This design was run with a modified .lib file in place of the original IHP SG13G2 PDK's. Gate delays, capacitances and power were changed (see the excerpt below), so these are not the results of the original IHP SG13G2. The PDK's .lef, .gds and wire RC files are unchanged.

$ cat src/rtl/muldiv_unit.sv
// muldiv_unit: multi-cycle RV32M execute unit (MUL/MULH/MULHSU/MULHU/DIV/DIVU/REM/REMU), valid/ready on both sides.
// Define FAST_MUL_EN to make multiplies single-cycle combinational; divides stay iterative.
module muldiv_unit #(
    parameter int XLEN = 32
) (
    input  logic            clk,
    input  logic            reset,
    input  logic            flush,
    input  logic            req_valid,
    output logic            req_ready,
    input  logic [XLEN-1:0] in1,
    input  logic [XLEN-1:0] in2,
    input  logic [2:0]      md_op,
    output logic            resp_valid,
    input  logic            resp_ready,
    output logic [XLEN-1:0] result_out,
    output logic            busy
);
    localparam int CW = $clog2(XLEN);

    typedef enum logic [1:0] {IDLE, ITER, FIX, DONE} state_t;

    state_t          state, next_state;
    logic [CW-1:0]   count;
    logic [2:0]      op_q;
    logic            res_neg;
    logic            preset_q;
    logic [XLEN-1:0] acc_hi, acc_lo, opnd;

    logic            is_div, in1_signed, in2_signed, in1_neg, in2_neg;
    logic            div_by_zero, div_ovf, special, fast_mul, accept, neg_sel;
    logic [XLEN-1:0] in1_abs, in2_abs, special_result, fast_result;
    logic [XLEN:0]   mul_sum, div_shift;
    logic            div_ge;
    logic [XLEN-1:0] div_rem, fix_q, fix_r, fix_result;
    logic [2*XLEN-1:0] fix_prod;

    assign is_div      = md_op[2];
    assign in1_signed  = (md_op != 3'd3) && (md_op != 3'd5) && (md_op != 3'd7);
    assign in2_signed  = (md_op == 3'd0) || (md_op == 3'd1) || (md_op == 3'd4) || (md_op == 3'd6);
    assign in1_neg     = in1_signed && in1[XLEN-1];
    assign in2_neg     = in2_signed && in2[XLEN-1];
    assign in1_abs     = in1_neg ? -in1 : in1;
    assign in2_abs     = in2_neg ? -in2 : in2;
    assign div_by_zero = is_div && (in2 == '0);
    assign div_ovf     = is_div && !md_op[0] && (in1 == {1'b1, {(XLEN-1){1'b0}}}) && (in2 == '1);
    assign special     = div_by_zero || div_ovf;
    // Remainder follows the dividend's sign; quotient and product follow the operand sign mismatch.
    assign neg_sel     = (is_div && md_op[1]) ? in1_neg : (in1_neg ^ in2_neg);
    assign special_result = div_by_zero ? (md_op[1] ? in1 : '1) : (md_op[1] ? '0 : in1);

`ifdef FAST_MUL_EN
    logic [2*XLEN-1:0] fast_a, fast_b, fast_prod;
    assign fast_a      = {{XLEN{in1_neg}}, in1};
    assign fast_b      = {{XLEN{in2_neg}}, in2};
    assign fast_prod   = fast_a * fast_b;
    assign fast_mul    = !is_div;
    assign fast_result = (md_op == 3'd0) ? fast_prod[XLEN-1:0] : fast_prod[2*XLEN-1:XLEN];
`else
    assign fast_mul    = 1'b0;
    assign fast_result = '0;
`endif

    assign req_ready  = (state == IDLE) && !flush;
    assign accept     = req_valid && req_ready;
    assign resp_valid = (state == DONE);
    assign busy       = (state != IDLE);

    assign mul_sum   = {1'b0, acc_hi} + (acc_lo[0] ? {1'b0, opnd} : '0);
    assign div_shift = {acc_hi, acc_lo[XLEN-1]};
    assign div_ge    = (div_shift >= {1'b0, opnd});
    assign div_rem   = div_shift[XLEN-1:0] - opnd;
    assign fix_prod  = res_neg ? -{acc_hi, acc_lo} : {acc_hi, acc_lo};
    assign fix_q     = res_neg ? -acc_lo : acc_lo;
    assign fix_r     = res_neg ? -acc_hi : acc_hi;

    // Preset results (special divides, fast multiplies) are parked in acc_lo and pass through FIX unchanged.
    always_comb begin
        fix_result = fix_q;
        if (preset_q) begin
            fix_result = acc_lo;
        end else begin
            case (op_q)
                3'd0:       fix_result = fix_prod[XLEN-1:0];
                3'd1, 3'd2,
                3'd3:       fix_result = fix_prod[2*XLEN-1:XLEN];
                3'd6, 3'd7: fix_result = fix_r;
                default:    fix_result = fix_q;
            endcase
        end
    end

    always_ff @(posedge clk or posedge reset) begin
        if (reset) state <= IDLE;
        else       state <= next_state;
    end

    always_comb begin
        next_state = state;
        case (state)
            IDLE: if (accept) next_state = (special || fast_mul) ? FIX : ITER;
            ITER: if (count == CW'(XLEN - 1)) next_state = FIX;
            FIX:  next_state = DONE;
            DONE: if (resp_ready) next_state = IDLE;
            default: next_state = IDLE;
        endcase
        if (flush) next_state = IDLE;
    end

    always_ff @(posedge clk or posedge reset) begin
        if (reset) begin
            count      <= '0;
            op_q       <= '0;
            res_neg    <= 1'b0;
            preset_q   <= 1'b0;
            acc_hi     <= '0;
            acc_lo     <= '0;
            opnd       <= '0;
            result_out <= '0;
        end else begin
            case (state)
                IDLE: if (accept) begin
                    op_q     <= md_op;
                    res_neg  <= neg_sel;
                    preset_q <= special || fast_mul;
                    count    <= '0;
                    acc_hi   <= '0;
                    opnd     <= is_div ? in2_abs : in1_abs;
                    if (special)       acc_lo <= special_result;
                    else if (fast_mul) acc_lo <= fast_result;
                    else               acc_lo <= is_div ? in1_abs : in2_abs;
                end
                ITER: begin
                    count <= count + 1'b1;
                    if (op_q[2]) begin
                        acc_hi <= div_ge ? div_rem : div_shift[XLEN-1:0];
                        acc_lo <= {acc_lo[XLEN-2:0], div_ge};
                    end else begin
                        {acc_hi, acc_lo} <= {mul_sum, acc_lo[XLEN-1:1]};
                    end
                end
                FIX: result_out <= fix_result;
                default: ;
            endcase
        end
    end
endmodule

$ cat config.mk
export PLATFORM = ihp-sg13g2
export DESIGN_NAME = muldiv_unit
export DESIGN_NICKNAME = d
export VERILOG_FILES = /design/src/rtl/muldiv_unit.sv
export SDC_FILE = /design/constraint.sdc
export NUM_CORES = 1
export LEC_CHECK = 0
export BUFFER_PORTS_ARGS = -buffer_cell sg13g2_buf_4
export CAP_MARGIN = 20
export CORE_ASPECT_RATIO = 1.1
export CORE_MARGIN = 17
export CORE_UTILIZATION = 60
export CTS_BUF_LIST = sg13g2_buf_4
export CTS_CLUSTER_SIZE = 4
export DETAILED_ROUTE_END_ITERATION = 16
export GPL_TIMING_DRIVEN = 0
export LIB_FILES = /design/modified/sg13g2_stdcell_typ_1p20V_25C.lib
export PLACE_DENSITY = 0.88
export SYNTH_ARGS = -nofsm -noshare
export SYNTH_HDL_FRONTEND = slang
export SYNTH_SLANG_ARGS = --single-unit
$ cat constraint.sdc
create_clock -name clk -period 5.2 [get_ports clk]
set_clock_uncertainty 0.05 [all_clocks]
set_input_delay 0.78 -clock clk [delete_from_list [all_inputs] [get_ports clk]]
set_output_delay 0.78 -clock clk [all_outputs]
set_load 0.01 [all_outputs]
$ cat ihp-sg13g2_excerpts/config.mk
# From ihp-sg13g2/config.mk (excerpt)
# A value set with ?= is a default, which the design's own settings replace.
export DONT_USE_CELLS += \
sg13g2_lgcp_1 \
sg13g2_sighold \
sg13g2_slgcp_1 \
sg13g2_dfrbp_2
export MIN_ROUTING_LAYER    ?= Metal2
export MAX_ROUTING_LAYER    ?= Metal5
$ cat ihp-sg13g2_excerpts/tech.lef
# From ihp-sg13g2/lef/sg13g2_tech.lef (excerpt)
LAYER Metal1
  TYPE ROUTING ;
  DIRECTION HORIZONTAL ;
  PITCH 0.42 ;
  WIDTH 0.16 ;
END Metal1
LAYER Metal2
  TYPE ROUTING ;
  DIRECTION VERTICAL ;
  PITCH 0.48 ;
  WIDTH 0.20 ;
END Metal2
LAYER Metal3
  TYPE ROUTING ;
  DIRECTION HORIZONTAL ;
  PITCH 0.42 ;
  WIDTH 0.20 ;
END Metal3
LAYER Metal4
  TYPE ROUTING ;
  DIRECTION VERTICAL ;
  PITCH 0.48 ;
  WIDTH 0.20 ;
END Metal4
LAYER Metal5
  TYPE ROUTING ;
  DIRECTION HORIZONTAL ;
  PITCH 0.42 ;
  WIDTH 0.20 ;
END Metal5
# From ihp-sg13g2/lef/sg13g2_stdcell.lef (excerpt)
SITE CoreSite
  CLASS CORE ;
  SIZE 0.48 BY 3.78 ;
END CoreSite
$ cat ihp-sg13g2_excerpts/setRC.tcl
# From ihp-sg13g2/setRC.tcl (excerpt)
# Resistance in kohm and capacitance in pF, per um of wire. Final timing uses extracted values instead.
set_layer_rc -layer Metal2 -resistance 2.53519E-03 -capacitance 1.69121E-04
set_layer_rc -layer Metal3 -resistance 1.54329E-03 -capacitance 1.82832E-04
set_layer_rc -layer Metal4 -resistance 6.31424E-04 -capacitance 1.66454E-04
set_layer_rc -layer Metal5 -resistance 6.84051E-04 -capacitance 8.57431E-05
set_wire_rc -signal -resistance 2.07259E-03 -capacitance 1.73072E-04
set_wire_rc -clock -resistance 2.48603E-03 -capacitance 1.44812E-04
$ cat ihp-sg13g2_excerpts/modified/cells.lib
/* modified .lib: these are not the original PDK's values */
/* Excerpt of the modified library that the flow read. Cells: for some kinds of gate, the type with
   the most total area after synthesis of the first run. Some cells of the worst setup path after
   synthesis of the first run are included. Some of that path's arcs have their delay table, with
   only the index points near the path's slews and loads. Of an arc's conditions, only those that
   set its delay on the path are kept. Further tables are examples, with their first few index
   points only. Other cells, attributes and tables are omitted. */
/* /design/modified/sg13g2_stdcell_typ_1p20V_25C.lib (modified) */
library (sg13g2_stdcell_typ_1p20V_25C) {
  delay_model : table_lookup;
  capacitive_load_unit (1,pf);
  leakage_power_unit : "1pW";
  time_unit : "1ns";
  voltage_unit : "1V";
  nom_voltage : 1.2;
  power_lut_template (POWER_7x7ds1) {
    variable_1 : input_transition_time;
    variable_2 : total_output_net_capacitance;
  }
  lu_table_template (TIMING_DELAY_7x7ds1) {
    variable_1 : input_net_transition;
    variable_2 : total_output_net_capacitance;
  }
  power_lut_template (passive_POWER_7x1ds1) {
    variable_1 : input_transition_time;
  }
  cell (sg13g2_a21oi_1) {
    area : 9.072;
    cell_leakage_power : 249.56;
    pin (Y) {
      direction : "output";
      function : "!((A1*A2)+B1)";
    }
    pin (A1) {
      direction : "input";
      capacitance : 0.002381;
    }
    pin (A2) {
      direction : "input";
      capacitance : 0.0024091;
    }
    pin (B1) {
      direction : "input";
      capacitance : 0.00227385;
    }
  }
  cell (sg13g2_a221oi_1) {
    area : 14.5152;
    pin (Y) {
      direction : "output";
      function : "!((A1*A2)+(B1*B2)+C1)";
      timing () {
        related_pin : "B2";
        timing_sense : negative_unate;
        timing_type : combinational;
        when : "(A1 * !A2 * B1 * !C1)";
        cell_rise (TIMING_DELAY_7x7ds1) {
          index_1 ("0.0186, 0.0966, 0.174");
          index_2 ("0.001, 0.0234");
          values ( \
            "0.0880155, 0.251658", \
            "0.111739, 0.276824", \
            "0.129141, 0.29876" \
          );
        }
      }
    }
    pin (A1) {
      direction : "input";
      capacitance : 0.00234357;
    }
    pin (A2) {
      direction : "input";
      capacitance : 0.00237195;
    }
    pin (B1) {
      direction : "input";
      capacitance : 0.00231038;
    }
    pin (B2) {
      direction : "input";
      capacitance : 0.00238627;
    }
    pin (C1) {
      direction : "input";
      capacitance : 0.00225616;
    }
  }
  cell (sg13g2_and2_1) {
    area : 9.072;
    cell_leakage_power : 195.406;
    pin (X) {
      direction : "output";
      function : "(A*B)";
    }
    pin (A) {
      direction : "input";
      capacitance : 0.00213575;
    }
    pin (B) {
      direction : "input";
      capacitance : 0.00213034;
    }
  }
  cell (sg13g2_and4_1) {
    area : 14.5152;
    pin (X) {
      direction : "output";
      function : "(A*B*C*D)";
      timing () {
        related_pin : "A";
        timing_sense : positive_unate;
        timing_type : combinational;
        cell_rise (TIMING_DELAY_7x7ds1) {
          index_1 ("0.0186, 0.0966");
          index_2 ("0.001, 0.0234");
          values ( \
            "0.0887507, 0.153387", \
            "0.112211, 0.177382" \
          );
        }
      }
    }
    pin (A) {
      direction : "input";
      capacitance : 0.00199061;
    }
    pin (B) {
      direction : "input";
      capacitance : 0.00209646;
    }
    pin (C) {
      direction : "input";
      capacitance : 0.0020926;
    }
    pin (D) {
      direction : "input";
      capacitance : 0.00209929;
    }
  }
  cell (sg13g2_buf_1) {
    area : 7.2576;
    cell_leakage_power : 257.039;
    pin (X) {
      direction : "output";
      function : "A";
    }
    pin (A) {
      direction : "input";
      capacitance : 0.00262553;
    }
  }
  cell (sg13g2_buf_2) {
    area : 9.072;
    pin (X) {
      direction : "output";
      function : "A";
      timing () {
        related_pin : "A";
        timing_sense : positive_unate;
        timing_type : combinational;
        cell_fall (TIMING_DELAY_7x7ds1) {
          index_1 ("0.0186, 0.0966");
          index_2 ("0.001, 0.0468, 0.078");
          values ( \
            "0.0824144, 0.165467, 0.212903", \
            "0.131394, 0.216201, 0.263752" \
          );
        }
      }
    }
    pin (A) {
      direction : "input";
      capacitance : 0.00303834;
    }
  }
  cell (sg13g2_dfrbpq_1) {
    area : 48.9888;
    cell_leakage_power : 1199.71;
    pin (Q) {
      direction : "output";
      function : "IQ";
      timing () {
        related_pin : "CLK";
        timing_sense : non_unate;
        timing_type : rising_edge;
        cell_rise (TIMING_DELAY_7x7ds1) {
          index_1 ("0.0186, 0.0966");
          index_2 ("0.001, 0.0234");
          values ( \
            "0.184448, 0.261436", \
            "0.228782, 0.306448" \
          );
        }
      }
    }
    pin (CLK) {
      direction : "input";
      capacitance : 0.00318513;
      internal_power () {
        rise_power (passive_POWER_7x1ds1) {
          index_1 ("0.0186, 0.0966, 0.174");
          values ( \
            "0.0194424, 0.0187625, 0.0188089" \
          );
        }
      }
    }
    pin (D) {
      direction : "input";
      capacitance : 0.00163256;
    }
    pin (RESET_B) {
      direction : "input";
      capacitance : 0.00584966;
    }
    ff (IQ,IQN) {
      clear : "RESET_B'";
      clocked_on : "CLK";
      next_state : "D";
    }
  }
  cell (sg13g2_inv_1) {
    area : 5.4432;
    cell_leakage_power : 83.1642;
    pin (Y) {
      direction : "output";
      function : "!(A)";
      timing () {
        related_pin : "A";
        timing_sense : negative_unate;
        timing_type : combinational;
        cell_rise (TIMING_DELAY_7x7ds1) {
          index_1 ("0.0186, 0.0966, 0.174");
          index_2 ("0.001, 0.0234, 0.039");
          values ( \
            "0.0224155, 0.0925376, 0.139669", \
            "0.0434184, 0.138843, 0.187853", \
            "0.0539106, 0.175523, 0.230248" \
          );
        }
      }
    }
    pin (A) {
      direction : "input";
      capacitance : 0.0028101;
    }
  }
  cell (sg13g2_mux2_1) {
    area : 18.144;
    cell_leakage_power : 389.216;
    pin (X) {
      direction : "output";
      function : "(!S*A0)+(S*A1)";
      timing () {
        related_pin : "A0";
        timing_sense : positive_unate;
        timing_type : combinational;
        cell_rise (TIMING_DELAY_7x7ds1) {
          index_1 ("0.0186, 0.0966");
          index_2 ("0.001, 0.0234, 0.039");
          values ( \
            "0.0909821, 0.172309, 0.223429", \
            "0.13188, 0.213591, 0.264821" \
          );
        }
      }
    }
    pin (A0) {
      direction : "input";
      capacitance : 0.00280836;
    }
    pin (A1) {
      direction : "input";
      capacitance : 0.00291346;
    }
    pin (S) {
      direction : "input";
      capacitance : 0.00510081;
    }
  }
  cell (sg13g2_nand2_1) {
    area : 7.2576;
    cell_leakage_power : 160.866;
    pin (Y) {
      direction : "output";
      function : "!(A*B)";
      internal_power () {
        related_pin : "B";
        rise_power (POWER_7x7ds1) {
          index_1 ("0.0186, 0.0966, 0.174");
          index_2 ("0.001, 0.0234");
          values ( \
            "0.00306904, 0.00330117", \
            "0.00282902, 0.00308699", \
            "0.00301206, 0.00298997" \
          );
        }
      }
    }
    pin (A) {
      direction : "input";
      capacitance : 0.00274163;
    }
    pin (B) {
      direction : "input";
      capacitance : 0.00282921;
    }
  }
  cell (sg13g2_nand4_1) {
    area : 10.8864;
    pin (Y) {
      direction : "output";
      function : "!(A*B*C*D)";
      timing () {
        related_pin : "B";
        timing_sense : negative_unate;
        timing_type : combinational;
        cell_fall (TIMING_DELAY_7x7ds1) {
          index_1 ("0.0186, 0.0966, 0.174");
          index_2 ("0.001, 0.0234, 0.039");
          values ( \
            "0.061252, 0.21431, 0.319518", \
            "0.0835099, 0.241853, 0.347577", \
            "0.099361, 0.267972, 0.374472" \
          );
        }
      }
    }
    pin (A) {
      direction : "input";
      capacitance : 0.00272748;
    }
    pin (B) {
      direction : "input";
      capacitance : 0.00285982;
    }
    pin (C) {
      direction : "input";
      capacitance : 0.00287762;
    }
    pin (D) {
      direction : "input";
      capacitance : 0.00284937;
    }
  }
  cell (sg13g2_nor2_1) {
    area : 7.2576;
    cell_leakage_power : 177.456;
    pin (Y) {
      direction : "output";
      function : "!(A+B)";
    }
    pin (A) {
      direction : "input";
      capacitance : 0.00231092;
    }
    pin (B) {
      direction : "input";
      capacitance : 0.00221849;
    }
  }
  cell (sg13g2_nor4_2) {
    area : 21.7728;
    pin (Y) {
      direction : "output";
      function : "!(A+B+C+D)";
      timing () {
        related_pin : "D";
        timing_sense : negative_unate;
        timing_type : combinational;
        cell_rise (TIMING_DELAY_7x7ds1) {
          index_1 ("0.0186, 0.0966, 0.174");
          index_2 ("0.001, 0.0468");
          values ( \
            "0.0579073, 0.31612", \
            "0.0804796, 0.339944", \
            "0.0971013, 0.365337" \
          );
        }
      }
    }
    pin (A) {
      direction : "input";
      capacitance : 0.00437675;
    }
    pin (B) {
      direction : "input";
      capacitance : 0.00434504;
    }
    pin (C) {
      direction : "input";
      capacitance : 0.00431077;
    }
    pin (D) {
      direction : "input";
      capacitance : 0.00420582;
    }
  }
  cell (sg13g2_o21ai_1) {
    area : 9.072;
    cell_leakage_power : 301.403;
    pin (Y) {
      direction : "output";
      function : "!((A1+A2)*B1)";
      timing () {
        related_pin : "A1";
        timing_sense : negative_unate;
        timing_type : combinational;
        cell_rise (TIMING_DELAY_7x7ds1) {
          index_1 ("0.0186, 0.0966");
          index_2 ("0.001, 0.0234");
          values ( \
            "0.0668415, 0.223627", \
            "0.0953483, 0.256032" \
          );
        }
      }
      internal_power () {
        related_pin : "B1";
        rise_power (POWER_7x7ds1) {
          index_1 ("0.0186, 0.0966, 0.174");
          index_2 ("0.001, 0.0234, 0.039");
          values ( \
            "0.00279635, 0.00364434, 0.00363175", \
            "0.00254311, 0.00325461, 0.00331896", \
            "0.00278794, 0.00301576, 0.00324091" \
          );
        }
      }
    }
    pin (A1) {
      direction : "input";
      capacitance : 0.00364127;
    }
    pin (A2) {
      direction : "input";
      capacitance : 0.00360785;
    }
    pin (B1) {
      direction : "input";
      capacitance : 0.0034664;
    }
  }
  cell (sg13g2_or2_1) {
    area : 9.072;
    cell_leakage_power : 184.981;
    pin (X) {
      direction : "output";
      function : "(A+B)";
      timing () {
        related_pin : "B";
        timing_sense : positive_unate;
        timing_type : combinational;
        cell_fall (TIMING_DELAY_7x7ds1) {
          index_1 ("0.0186, 0.0966");
          index_2 ("0.001, 0.0234, 0.039");
          values ( \
            "0.101499, 0.177938, 0.220248", \
            "0.139213, 0.216673, 0.259366" \
          );
        }
      }
    }
    pin (A) {
      direction : "input";
      capacitance : 0.00192563;
    }
    pin (B) {
      direction : "input";
      capacitance : 0.00179175;
    }
  }
  cell (sg13g2_or4_1) {
    area : 14.5152;
    pin (X) {
      direction : "output";
      function : "(A+B+C+D)";
      timing () {
        related_pin : "C";
        timing_sense : positive_unate;
        timing_type : combinational;
        cell_fall (TIMING_DELAY_7x7ds1) {
          index_1 ("0.0966, 0.174");
          index_2 ("0.001, 0.0234, 0.039");
          values ( \
            "0.226401, 0.329389, 0.378506", \
            "0.251613, 0.355608, 0.404786" \
          );
        }
      }
    }
    pin (A) {
      direction : "input";
      capacitance : 0.00201852;
    }
    pin (B) {
      direction : "input";
      capacitance : 0.00194778;
    }
    pin (C) {
      direction : "input";
      capacitance : 0.00192222;
    }
    pin (D) {
      direction : "input";
      capacitance : 0.00185819;
    }
  }
  cell (sg13g2_xnor2_1) {
    area : 14.5152;
    cell_leakage_power : 235.668;
    pin (Y) {
      direction : "output";
      function : "!(A^B)";
      timing () {
        related_pin : "A";
        timing_sense : non_unate;
        timing_type : combinational;
        cell_rise (TIMING_DELAY_7x7ds1) {
          index_1 ("0.0186, 0.0966");
          index_2 ("0.001, 0.0234, 0.039");
          values ( \
            "0.0533082, 0.182687, 0.27082", \
            "0.080299, 0.214211, 0.302701" \
          );
        }
      }
    }
    pin (A) {
      direction : "input";
      capacitance : 0.00612775;
    }
    pin (B) {
      direction : "input";
      capacitance : 0.00554626;
    }
  }
}
# results with the modified .lib
### Use of the excerpt's cells after synthesis of the first run

Cells by type
* dfrbpq_1: count 140, area 6858.4 µm²
* o21ai_1: count 330, area 2993.8 µm²
* nand2_1: count 273, area 1981.3 µm²
* xnor2_1: count 133, area 1930.5 µm²
* a21oi_1: count 198, area 1796.3 µm²
* nor2_1: count 218, area 1582.2 µm²
* buf_1: count 209, area 1516.8 µm²
* mux2_1: count 61, area 1106.8 µm²
* a221oi_1: count 49, area 711.2 µm²
* buf_2: count 54, area 489.9 µm²
* inv_1: count 85, area 462.7 µm²
* and2_1: count 37, area 335.7 µm²
* nand4_1: count 28, area 304.8 µm²
* or2_1: count 32, area 290.3 µm²
* or4_1: count 14, area 203.2 µm²
* nor4_2: count 6, area 130.6 µm²
* and4_1: count 8, area 116.1 µm²
* types not in the excerpt (21): count 501, area 5690.3 µm²
* all cells: count 2376, area 28500.9 µm²

### Worst setup path after synthesis of the first run, arc by arc

OpenSTA, ideal clock, no wires.

* kind: in2reg
* arrival at the input port: 0.7800 ns

Arcs
* buf_4: pins A to X, transitions fall to fall, input slew 0.0000 ns, fanout 5, output load 0.0188 pF, arc delay 0.0888 ns, output arrival 0.8688 ns
* nor4_2: pins A to Y, transitions fall to rise, input slew 0.0388 ns, fanout 3, output load 0.0066 pF, arc delay 0.1408 ns, output arrival 1.0096 ns
* and4_1: pins C to X, transitions rise to rise, input slew 0.1097 ns, fanout 1, output load 0.0045 pF, arc delay 0.1409 ns, output arrival 1.1506 ns
* buf_4: pins A to X, transitions rise to rise, input slew 0.0351 ns, fanout 4, output load 0.0111 pF, arc delay 0.1188 ns, output arrival 1.2694 ns
* nand4_1: pins B to Y, transitions rise to fall, input slew 0.0398 ns, fanout 3, output load 0.0068 pF, arc delay 0.1069 ns, output arrival 1.3763 ns
* or4_1: pins C to X, transitions fall to fall, input slew 0.1013 ns, fanout 1, output load 0.0030 pF, arc delay 0.2371 ns, output arrival 1.6134 ns
* buf_2: pins A to X, transitions fall to fall, input slew 0.0499 ns, fanout 3, output load 0.0085 pF, arc delay 0.1158 ns, output arrival 1.7292 ns
* nor4_2: pins D to Y, transitions fall to rise, input slew 0.0373 ns, fanout 2, output load 0.0077 pF, arc delay 0.1011 ns, output arrival 1.8303 ns
* nand2b_2: pins B to Y, transitions rise to fall, input slew 0.1181 ns, fanout 3, output load 0.0102 pF, arc delay 0.0668 ns, output arrival 1.8971 ns
* nor3_2: pins C to Y, transitions fall to rise, input slew 0.0511 ns, fanout 2, output load 0.0077 pF, arc delay 0.0806 ns, output arrival 1.9777 ns
* nand2b_2: pins B to Y, transitions rise to fall, input slew 0.0825 ns, fanout 2, output load 0.0045 pF, arc delay 0.0462 ns, output arrival 2.0239 ns
* or2_1: pins B to X, transitions fall to fall, input slew 0.0329 ns, fanout 1, output load 0.0030 pF, arc delay 0.1152 ns, output arrival 2.1391 ns
* buf_2: pins A to X, transitions fall to fall, input slew 0.0332 ns, fanout 3, output load 0.0067 pF, arc delay 0.1019 ns, output arrival 2.2410 ns
* or4_1: pins D to X, transitions fall to fall, input slew 0.0330 ns, fanout 1, output load 0.0041 pF, arc delay 0.1859 ns, output arrival 2.4269 ns
* buf_4: pins A to X, transitions fall to fall, input slew 0.0538 ns, fanout 3, output load 0.0102 pF, arc delay 0.1158 ns, output arrival 2.5427 ns
* nor3_2: pins C to Y, transitions fall to rise, input slew 0.0328 ns, fanout 2, output load 0.0044 pF, arc delay 0.0612 ns, output arrival 2.6038 ns
* nor2b_2: pins B_N to Y, transitions rise to rise, input slew 0.0612 ns, fanout 3, output load 0.0086 pF, arc delay 0.1134 ns, output arrival 2.7172 ns
* and4_1: pins A to X, transitions rise to rise, input slew 0.0511 ns, fanout 1, output load 0.0045 pF, arc delay 0.1086 ns, output arrival 2.8258 ns
* buf_4: pins A to X, transitions rise to rise, input slew 0.0352 ns, fanout 4, output load 0.0108 pF, arc delay 0.1185 ns, output arrival 2.9443 ns
* nor2_1: pins B to Y, transitions rise to fall, input slew 0.0394 ns, fanout 1, output load 0.0041 pF, arc delay 0.0332 ns, output arrival 2.9776 ns
* buf_4: pins A to X, transitions fall to fall, input slew 0.0279 ns, fanout 7, output load 0.0175 pF, arc delay 0.1057 ns, output arrival 3.0833 ns
* a221oi_1: pins B2 to Y, transitions fall to rise, input slew 0.0387 ns, fanout 1, output load 0.0023 pF, arc delay 0.1038 ns, output arrival 3.1871 ns
* a221oi_1: pins C1 to Y, transitions rise to fall, input slew 0.0818 ns, fanout 1, output load 0.0016 pF, arc delay 0.0389 ns, output arrival 3.2260 ns

* arrival: 3.2260 ns
* required time: 4.9896 ns
* path slack: 1.7636 ns

# results with the modified .lib
==> flow_summary.json, run 1 <==
{
  "power.share.sequential_pct": 39.7,
  "violations": "fanout limit",
  "pin_count": 107,
  "arrival_ns": 4.77,
  "final_cell_mix": "buf_1, o21ai_1, nand2_1, nor2_1, a21oi_1",
  "synth_warnings": 1,
  "die_x_um": 242,
  "final_nets": 2790,
  "fin_crit_sh_pct": 84.1,
  "slew_viol_final": 0,
  "syn_area_mm2": 0.0285,
  "num_vias": 20011,
  "synth_seq_cells": 140,
  "place_ws_ns": 1.01,
  "intPower_mw": 6.18,
  "drtIter0Drc": 2514,
  "grt_pass1_wl_mm": 137,
  "yosys.area.top_type_share_pct": 24.1,
  "route.detailed.drc": 0,
  "setup_ws_ns": 0.829,
  "coreArea_mm2": 0.0462,
  "synth_ff_type": "dfrbpq_1",
  "port_buffers": 97,
  "critPathMaxStageDelay_ns": 0.41,
  "crit_type": "register to register",
  "rsz0062_at_grt": "false",
  "syn_inst": 2376,
  "ys_top_cells_by_area": "dfrbpq_1, o21ai_1, nand2_1",
  "reg2reg_depth": 16,
  "syn_avg_cell_area_um2": 12.0,
  "critPathLaunch": "acc_lo[0]",
  "endpoint": "acc_hi[0]",
  "tritoncts": "built",
  "status": "complete, but fails checks",
  "layout-drive-gt1-share_pct": 10.0,
  "grt_pass1_vias": 18258,
  "grt_overflow_total": 0,
  "r2r_start": "acc_lo[0]",
  "track_usage_pct": 19.0,
  "postCtsSetupBuffers": 0,
  "wl_per_cell_um": 33.9,
  "worstPathCellList": "buf_8, buf_8, buf_1, buf_2, buf_1, buf_1, buf_1, buf_1, buf_1, buf_1, buf_1, buf_1, nand2_1, xnor2_1, o21ai_1, o21ai_1",
  "h-tree-depth": 5,
  "r2r-end": "acc_hi[0]",
  "dieArea_mm2": 0.0635,
  "p_sw_share_pct": 32.1,
  "p_comb_share_pct": 51.0,
  "hp-class": "register to register",
  "final_area_mm2": 0.0321,
  "final-instance-count-excl-fill": 2728,
  "switchingPower_mw": 2.92,
  "period_needed_ns": 4.37,
  "rows": 59,
  "p_leak_nw": 2580,
  "final_antenna_net_count": 0,
  "routabilityCongestion": 0.618,
  "worst_ep_required_time_ns": 5.60,
  "area_growth_pct": 12.6,
  "syn-num-nets": 2448,
  "final_common_cell": "buf_1",
  "crit_slowest_cell": "buf_1",
  "tightest_slew_ns": 0.499,
  "cts.clk_slew.worst_paths_ns": 0.07,
  "crit_top_cell": "buf_1",
  "postCtsHoldBufs": 0,
  "ys_seq_area_share_pct": 24.1,
  "ys_types": 38,
  "start_util_pct": 61.6,
  "dp.cells": 2667,
  "rrSetupSlack_ns": 0.83,
  "worstHoldPathCells": 2,
  "critPathMaxFanout": 8,
  "root_buffer": "buf_4",
  "die_y_um": 263,
  "drt_pass1_iterations": 5,
  "n_antenna_cell": 0,
  "holdWs_ns": 0.279,
  "powerDensity_mw_per_mm2": 284,
  "vias_per_cell": 7.34,
  "antenna_found_initial": 0,
  "place_hpwl_mm": 76.5,
  "slew-limit-headroom_pct": 80.1,
  "routed_wl_mm": 92.6,
  "place_area_mm2": 0.0313,
  "max_cap_violations": 0,
  "tap_cells": 0,
  "hold_viol": 0,
  "drv_fanout": 1,
  "clock_latency_ns": 0.60,
  "worstSetupStartpointType": "register",
  "clockBufferDepth": 3,
  "critPathCaptureType": "register",
  "cts_buffers": 49,
  "grt_start_max_net_pins": 17,
  "clock-sinks": 140,
  "ctsResizeCount": 0,
  "yosys.area.top_type": "dfrbpq_1",
  "ir_worst_vdd_mv": 6.19,
  "clock_power_share_pct": 9.3,
  "fmax_mhz": 229,
  "finalSetupViolCount": 0
}
-- Yosys cell counts (37+ instances only) --
cell / number
o21ai_1: 330
nand2_1: 273
nor2_1: 218
buf_1: 209
a21oi_1: 198
dfrbpq_1: 140
xnor2_1: 133
inv_1: 85
nor3_1: 85
nand3_1: 83
mux2_1: 61
nand2b_1: 55
buf_2: 54
a221oi_1: 49
xor2_1: 48
a22oi_1: 40
and2_1: 37
-- metal layers --
| metal | vias to the layer above | GRT usage, % | wire, um |
|---|---|---|---|
| Metal5 | - | 0.302 | 1260 |
| Metal1 | 8895 | - | - |
| Metal3 | 2069 | 26.3 | 35900 |
| Metal2 | 8894 | 43.9 | 35300 |
| Metal4 | 153 | 8.10 | 20100 |
-- per-stage QoR --
step / utilization, % / power, mW / TNS (ns)
4_1_cts: 69.4 / 8.94 / 0
3_5_place_dp: 67.7 / 8.12 / 0
2_1_floorplan: - / 6.76 / 0
5_1_grt: 69.4 / 9.43 / 0
3_3_place_gp: 64.7 / 7.77 / -2.76
6_report: 69.4 / 9.10 / 0
-- flip-flops by register name, summed over array words and instances (netlist names) --
signal	flops
opnd	32
res_neg	1
count	5
result_out	32
acc_hi	32
op_q	3
preset_q	1
acc_lo	32
state	2
-- area by class of cell --
type                    count  area [um^2]
repair buffers            291         2820
clock buffers              49          711
plain buffers             311         2850
multi-input cells        1837        18300
flip-flops and latches    140         6860
inverters                  88          488
fillers                  2307        14200
clock inverters            12         65.3
-- power groups by stage --
stage	clock network (mW)	registers, mW	logic (mW)
final	0.846	3.61	4.64
after global routing	0.885	3.63	4.91
after CTS	0.830	3.61	4.50
after detailed placement	0	3.65	4.47
after global placement	0	3.68	4.10
after floorplan	0	3.67	3.09
-- worst max-delay path: cells and delay by family, from the launching register on --
kind	cells	cell delay, ns
DFF	1	0.25
AOI/OAI and AO/OA	2	0.19
xor gates and xnor gates	1	0.12
buffers and inverters	12	3.51
and+or+nand+nor	1	0.11
-- cell families (layout without fill, tap and decap cells) --
| kind of cell | count (synthesis) | in the layout | synth area share [%] |
|---|---|---|---|
| and+or+nand+nor | 946 | 946 | 28.9 |
| AOI/OAI and AO/OA | 649 | 649 | 22.3 |
| buffers and inverters | 399 | 751 | 11.7 |
| xor gates and xnor gates | 181 | 181 | 9.22 |
| DFF | 140 | 140 | 24.1 |
| muxes | 61 | 61 | 3.88 |
-- how the worst min path moves through the flow --
stage	from	endpoint	slack (ns)
2_1_floorplan	count[3]	count[3]	0.25
3_3_place_gp	count[3]	count[3]	0.26
3_5_place_dp	count[3]	count[3]	0.26
4_1_cts	flush	state[1]	0.27
5_1_grt	flush	state[1]	0.24
6_report	result_out[18]	result_out[18]	0.28
(Power assumes the default switching activity.)
==> inputs of run 2 (changes only) <==
--- a/config.mk
+++ b/config.mk
@@ -9,13 +9,13 @@
 export CAP_MARGIN = 20
 export CORE_ASPECT_RATIO = 1.1
 export CORE_MARGIN = 17
-export CORE_UTILIZATION = 60
+export CORE_UTILIZATION = 58
 export CTS_BUF_LIST = sg13g2_buf_4
 export CTS_CLUSTER_SIZE = 4
 export DETAILED_ROUTE_END_ITERATION = 16
 export GPL_TIMING_DRIVEN = 0
 export LIB_FILES = /design/modified/sg13g2_stdcell_typ_1p20V_25C.lib
-export PLACE_DENSITY = 0.88
+export PLACE_DENSITY = 0.89
 export SYNTH_ARGS = -nofsm -noshare
 export SYNTH_HDL_FRONTEND = slang
 export SYNTH_SLANG_ARGS = --single-unit
==> constraint.sdc (replaced) <==
create_clock -name clk -period 3.8 [get_ports clk]
set_clock_uncertainty 0.05 [all_clocks]
set_input_delay 0.57 -clock clk [delete_from_list [all_inputs] [get_ports clk]]
set_output_delay 0.57 -clock clk [all_outputs]
set_load 0.01 [all_outputs]
# results with the modified .lib
==> flow_summary.json, run 2 (synthesized netlist as in run 1, its figures left out) <==
{
  "status": "complete, but fails checks",
  "violations": "fanout limit",
  "drt_pass1_iterations": 5,
  "holdWs_ns": 0.0621,
  "dieArea_mm2": 0.0654,
  "clock-sinks": 140,
  "tns_ns": 0,
  "hold_start": "flush",
  "slew_viol_final": 0,
  "n_antenna_cell": 0,
  "area_growth_pct": 13.6,
  "worstSetupStartpointType": "register",
  "critPathMaxFanout": 8,
  "fmax_mhz": 269,
  "r2r_start": "acc_hi[0]",
  "ir_worst_vdd_mv": 15.2,
  "coreArea_mm2": 0.0486,
  "switchingPower_mw": 4.06,
  "fill_cells": 2483,
  "clock_power_share_pct": 9.0,
  "port_buffers": 97,
  "power_mw": 12.7,
  "hold-path-endpoint": "state[1]",
  "clockBufferDepth": 3,
  "final-seq-area_mm2": 0.00686,
  "final_area_mm2": 0.0324,
  "antenna_found_initial": 0,
  "die_x_um": 245,
  "grt_overflow_total": 0,
  "arrival_ns": 4.11,
  "tritoncts": "built",
  "routed_wl_mm": 94.4,
  "reg2reg_depth": 25,
  "pin_count": 107,
  "tightest_slew_ns": 0.492,
  "rsz0062_at_grt": "true",
  "num_vias": 20488,
  "clock_latency_ns": 0.62,
  "p_leak_nw": 2930,
  "grt_start_max_net_pins": 17,
  "grt_pass1_wl_mm": 139,
  "crit_slowest_cell": "or4_1",
  "worstHoldPathCells": 2,
  "hold_viol": 0,
  "hp-class": "input pin to register",
  "rows": 61,
  "vias_per_cell": 7.47,
  "p_sw_share_pct": 32.1,
  "p_comb_share_pct": 51.9,
  "grt_pass1_vias": 18454,
  "cts.clk_slew.worst_paths_ns": 0.06,
  "multi_input_area_mm2": 0.0183,
  "start_util_pct": 58.7,
  "track_usage_pct": 18.5,
  "max_cap_violations": 0,
  "final_common_cell": "buf_1",
  "critPathMaxStageDelay_ns": 0.26,
  "layout-drive-gt1-share_pct": 11.1,
  "power.share.sequential_pct": 39.1,
  "intPower_mw": 8.61,
  "final_cell_mix": "buf_1, o21ai_1, nand2_1, nor2_1, a21oi_1",
  "finalSetupViolCount": 0,
  "slew-limit-headroom_pct": 80.4,
  "route.detailed.drc": 0,
  "post-route-util_pct": 66.6,
  "h-tree-depth": 5,
  "cts_buffers": 49,
  "drv_fanout": 1,
  "fin_crit_sh_pct": 97.9,
  "root_buffer": "buf_4",
  "crit_top_cell": "buf_2",
  "final_antenna_net_count": 0,
  "place_area_mm2": 0.0313,
  "wl_per_cell_um": 34.5,
  "drtIter0Drc": 2889,
  "routabilityCongestion": 0.590,
  "period_needed_ns": 3.72,
  "rrSetupSlack_ns": 0.08,
  "powerDensity_mw_per_mm2": 392,
  "critPathCaptureType": "register",
  "tap_cells": 0,
  "r2r-end": "acc_hi[29]",
  "die_y_um": 267,
  "worst_ep_required_time_ns": 4.19,
  "final_nets": 2803,
  "place_hpwl_mm": 77.4,
  "crit_type": "register to register"
}
==> run 2: worst max path at each step <==
stage,start,to,slack [ns],depth (start not counted)
after global routing,acc_hi[1],acc_hi[15],-0.04,25
after floorplan,in1[1],acc_lo[28],0.57,23
final,acc_hi[0],acc_hi[29],0.08,25
after detailed placement,acc_lo[0],acc_hi[2],-0.54,18
after CTS,acc_lo[0],acc_hi[2],0.003,18
after global placement,in1[1],acc_lo[25],0.06,23
==> run 2: metal layers <==
metal	vias up	global-route usage [%]	routed length, um
Metal5	-	0.282	1130
Metal4	122	7.48	20400
Metal3	2337	24.9	36100
Metal2	9132	44.2	36900
Metal1	8897	-	-
==> run 2: cell type report <==
class | count | share of cell area (%)
multi-input combinational | 1837 | 56.6
inverter | 88 | 1.52
buffer | 311 | 8.81
sequential | 140 | 21.2
timing repair buffer | 304 | 9.43
clock inverter | 12 | 0.202
clock buffer | 49 | 2.20
==> run 2: what timing repair did <==
action,4_1_cts,5_1_grt
setup endpoints to repair,52,59
hold buffers,0,0
pin swaps,1,9
resized for setup,16,26
setup buffers,1,11
==> run 2: worst max-delay path: cells and delay by family, from the launching register on <==
kind	cells	cell delay, ns
DFF	1	0.24
AOI/OAI and AO/OA	8	0.85
buffers and inverters	9	1.39
and+or+nand+nor	8	1.02
==> run 2: power by group through the flow <==
| stage | clock, mW | combinational [mW] | sequential (mW) |
|---|---|---|---|
| floorplan | 0 | 4.23 | 5.00 |
| detailed placement | 0 | 6.13 | 5.00 |
| CTS | 1.12 | 6.21 | 4.95 |
| finish | 1.14 | 6.58 | 4.95 |
| global route | 1.20 | 6.93 | 4.98 |
| global placement | 0 | 5.60 | 5.00 |
==> run 2: through the flow <==
stage / worst slack [ns] / cells
finish: 0.0806 / 2741
global route: -0.0416 / 2741
CTS: 0.00255 / 2730
detailed placement: -0.542 / 2668
global placement: 0.0551 / 2473
floorplan: 0.574 / 2376
==> inputs of run 3 (changes only) <==
--- a/config.mk
+++ b/config.mk
@@ -5,6 +5,7 @@
 export SDC_FILE = /design/constraint.sdc
 export NUM_CORES = 1
 export LEC_CHECK = 0
+export ABC_AREA = 1
 export BUFFER_PORTS_ARGS = -buffer_cell sg13g2_buf_4
 export CAP_MARGIN = 20
 export CORE_ASPECT_RATIO = 1.1
# results with the modified .lib
==> flow_summary.json, run 3 <==
{
  "place_area_mm2": 0.0284,
  "crit_top_cell": "nor2_2",
  "tightest_slew_ns": 0.421,
  "rows": 58,
  "layout-drive-gt1-share_pct": 10.4,
  "crit_type": "register to register",
  "n_antenna_cell": 0,
  "slew-limit-headroom_pct": 83.2,
  "cts.clk_slew.worst_paths_ns": 0.07,
  "status": "complete, but fails checks",
  "power_mw": 15.0,
  "final_common_cell": "nand2_1",
  "worst_path_dominant_cell_family": "simple AND/OR/NAND/NOR gates",
  "ys_types": 34,
  "hold_start": "flush",
  "path_depth": 37,
  "grt_busiest_layer": "Metal2",
  "arrival_ns": 4.06,
  "power.share.sequential_pct": 37.1,
  "fmax_mhz": 270,
  "metal3_usage_pct": 25.7,
  "route.detailed.drc": 0,
  "synth_comb_area_leader": "simple AND/OR/NAND/NOR gates",
  "final_antenna_net_count": 0,
  "antenna_found_initial": 0,
  "max_cap_violations": 0,
  "grt_pass1_wl_mm": 120,
  "hp-class": "input pin to register",
  "synth_ff_type": "dfrbpq_1",
  "metal2_usage_pct": 39.7,
  "grt_overflow_total": 0,
  "grt_start_max_net_pins": 17,
  "p_comb_share_pct": 55.3,
  "intPower_mw": 9.66,
  "final_cell_mix": "nand2_1, nor2_1, a21oi_1, inv_1, buf_1",
  "finalSetupViolCount": 0,
  "pin_count": 107,
  "worst_ep_required_time_ns": 4.16,
  "num_vias": 18961,
  "metal4_usage_pct": 5.69,
  "track_usage_pct": 17.4,
  "ys_top_cells_by_area": "dfrbpq_1, nand2_1, a21oi_1",
  "synth_warnings": 1,
  "drt_pass1_iterations": 5,
  "area_growth_pct": 13.9,
  "worstHoldPathCells": 4,
  "synth_most_common_cell": "nand2_1",
  "synthTopCellsByCount": "nand2_1, nor2_1, a21oi_1",
  "syn_inst": 2393,
  "coreArea_mm2": 0.0441,
  "post-route-util_pct": 67.1,
  "syn-num-nets": 2465,
  "clock_power_share_pct": 7.6,
  "worstSetupStartpointType": "register",
  "tritoncts": "built",
  "syn_area_mm2": 0.0260,
  "final_area_mm2": 0.0296,
  "clock-sinks": 140,
  "r2r_start": "acc_lo[0]",
  "place_hpwl_mm": 67.2,
  "p_leak_nw": 2570,
  "reg2reg_depth": 37,
  "critPathMaxFanout": 8,
  "yosys.area.top_type_share_pct": 26.4,
  "p_sw_share_pct": 35.6,
  "fill_cells": 2280,
  "critPathMaxStageDelay_ns": 0.24,
  "syn_avg_cell_area_um2": 10.9,
  "yosys.area.top_type": "dfrbpq_1",
  "cts_buffers": 49,
  "h-tree-depth": 5,
  "port_buffers": 98,
  "start_util_pct": 58.9,
  "fin_crit_sh_pct": 97.5,
  "routed_wl_mm": 81.6,
  "holdWs_ns": 0.163,
  "final_nets": 2781,
  "ir_worst_vdd_mv": 19.9,
  "vias_per_cell": 6.97,
  "drv_fanout": 1,
  "synth_seq_cells": 140,
  "grt_pass1_vias": 17017,
  "drtIter0Drc": 2140,
  "die_x_um": 236,
  "yosys-mux-area-fraction_pct": 0,
  "critPathCaptureType": "register",
  "path_buf_inv": 7,
  "tap_cells": 0,
  "routabilityCongestion": 0.598,
  "clockBufferDepth": 3,
  "hold_viol": 0,
  "powerDensity_mw_per_mm2": 506,
  "wl_per_cell_um": 30.0,
  "root_buffer": "buf_4",
  "yosys.area_share.simple_pct": 36.5,
  "ys_seq_area_share_pct": 26.4,
  "critPathLaunch": "acc_lo[0]",
  "clock_latency_ns": 0.59,
  "die_y_um": 256,
  "slew_viol_final": 0,
  "violations": "fanout limit",
  "crit_slowest_cell": "dfrbpq_2",
  "synth_xor_area_share_pct": 5.36,
  "synth_compound_area_share_pct": 20.0,
  "dieArea_mm2": 0.0604,
  "switchingPower_mw": 5.33,
  "period_needed_ns": 3.70
}
-- run 3: stage by stage --
| step | instances | setup WS, ns | setup TNS [ns] |
|---|---|---|---|
| CTS | 2694 | 0.0240 | 0 |
| floorplan | 2393 | 0.642 | 0 |
| global route | 2719 | -0.0682 | -0.619 |
| global placement | 2491 | 0.0737 | 0 |
| finish | 2719 | 0.0967 | 0 |
| detailed placement | 2633 | -0.707 | -20.95 |
-- run 3: worst reg2reg max path, delay by kind of cell, from the launching register on --
kind | cells | stage delay (ns)
buffers and inverters | 7 | 0.56
flip-flops | 1 | 0.24
AO/OA/AOI/OAI | 4 | 0.32
AND/OR/NAND/NOR | 26 | 2.37
-- run 3: final cells by class --
type                       instances  area [um^2]  area share (%)
clock inverter                    12         65.3           0.221
timing repair buffer             267         2820            9.52
clock buffer                      49          711            2.40
inverter                         276         1530            5.18
sequential                       140         6860            23.2
buffer                           170         1500            5.07
multi-input combinational       1805        16100            54.4
-- run 3: worst paths after layout --
check                                 end  slack, ns
setup / recovery           result_out[18]        0.1
hold / removal                   state[1]       0.16
setup reg to reg           result_out[18]        0.1
hold reg to reg                   op_q[0]       0.29
max in group asynchronous        opnd[16]       1.79
min in group asynchronous  result_out[13]       0.52
-- run 3: what timing repair did --
| action | CTS | global route |
|---|---|---|
| resized for setup | 10 | 40 |
| setup buffers | 0 | 27 |
| hold buffers | 0 | 0 |
| pin swaps | 0 | 20 |
| endpoints found under the setup margin | 39 | 68 |
-- run 3: cell families after synthesis --
kind of cell    count (synthesis)
compound gates                559
xor+xnor                       96
buf+inv                       448
flops                         140
simple gates                 1150
-- run 3: metal layers --
| metal | wire (um) | part of all wire (%) | vias up |
|---|---|---|---|
| Metal5 | 1140 | 1.4 | - |
| Metal4 | 15400 | 19 | 106 |
| Metal3 | 33200 | 41 | 1885 |
| Metal2 | 31900 | 39 | 8385 |
| Metal1 | - | - | 8585 |
-- run 3: power by group through the flow --
stage	clock, mW	combinational, mW	sequential, mW
finish	1.15	8.29	5.56
global route	1.20	8.86	5.60
CTS	1.13	7.84	5.55
detailed placement	0	7.74	5.60
global placement	0	7.13	5.61
floorplan	0	5.41	5.49
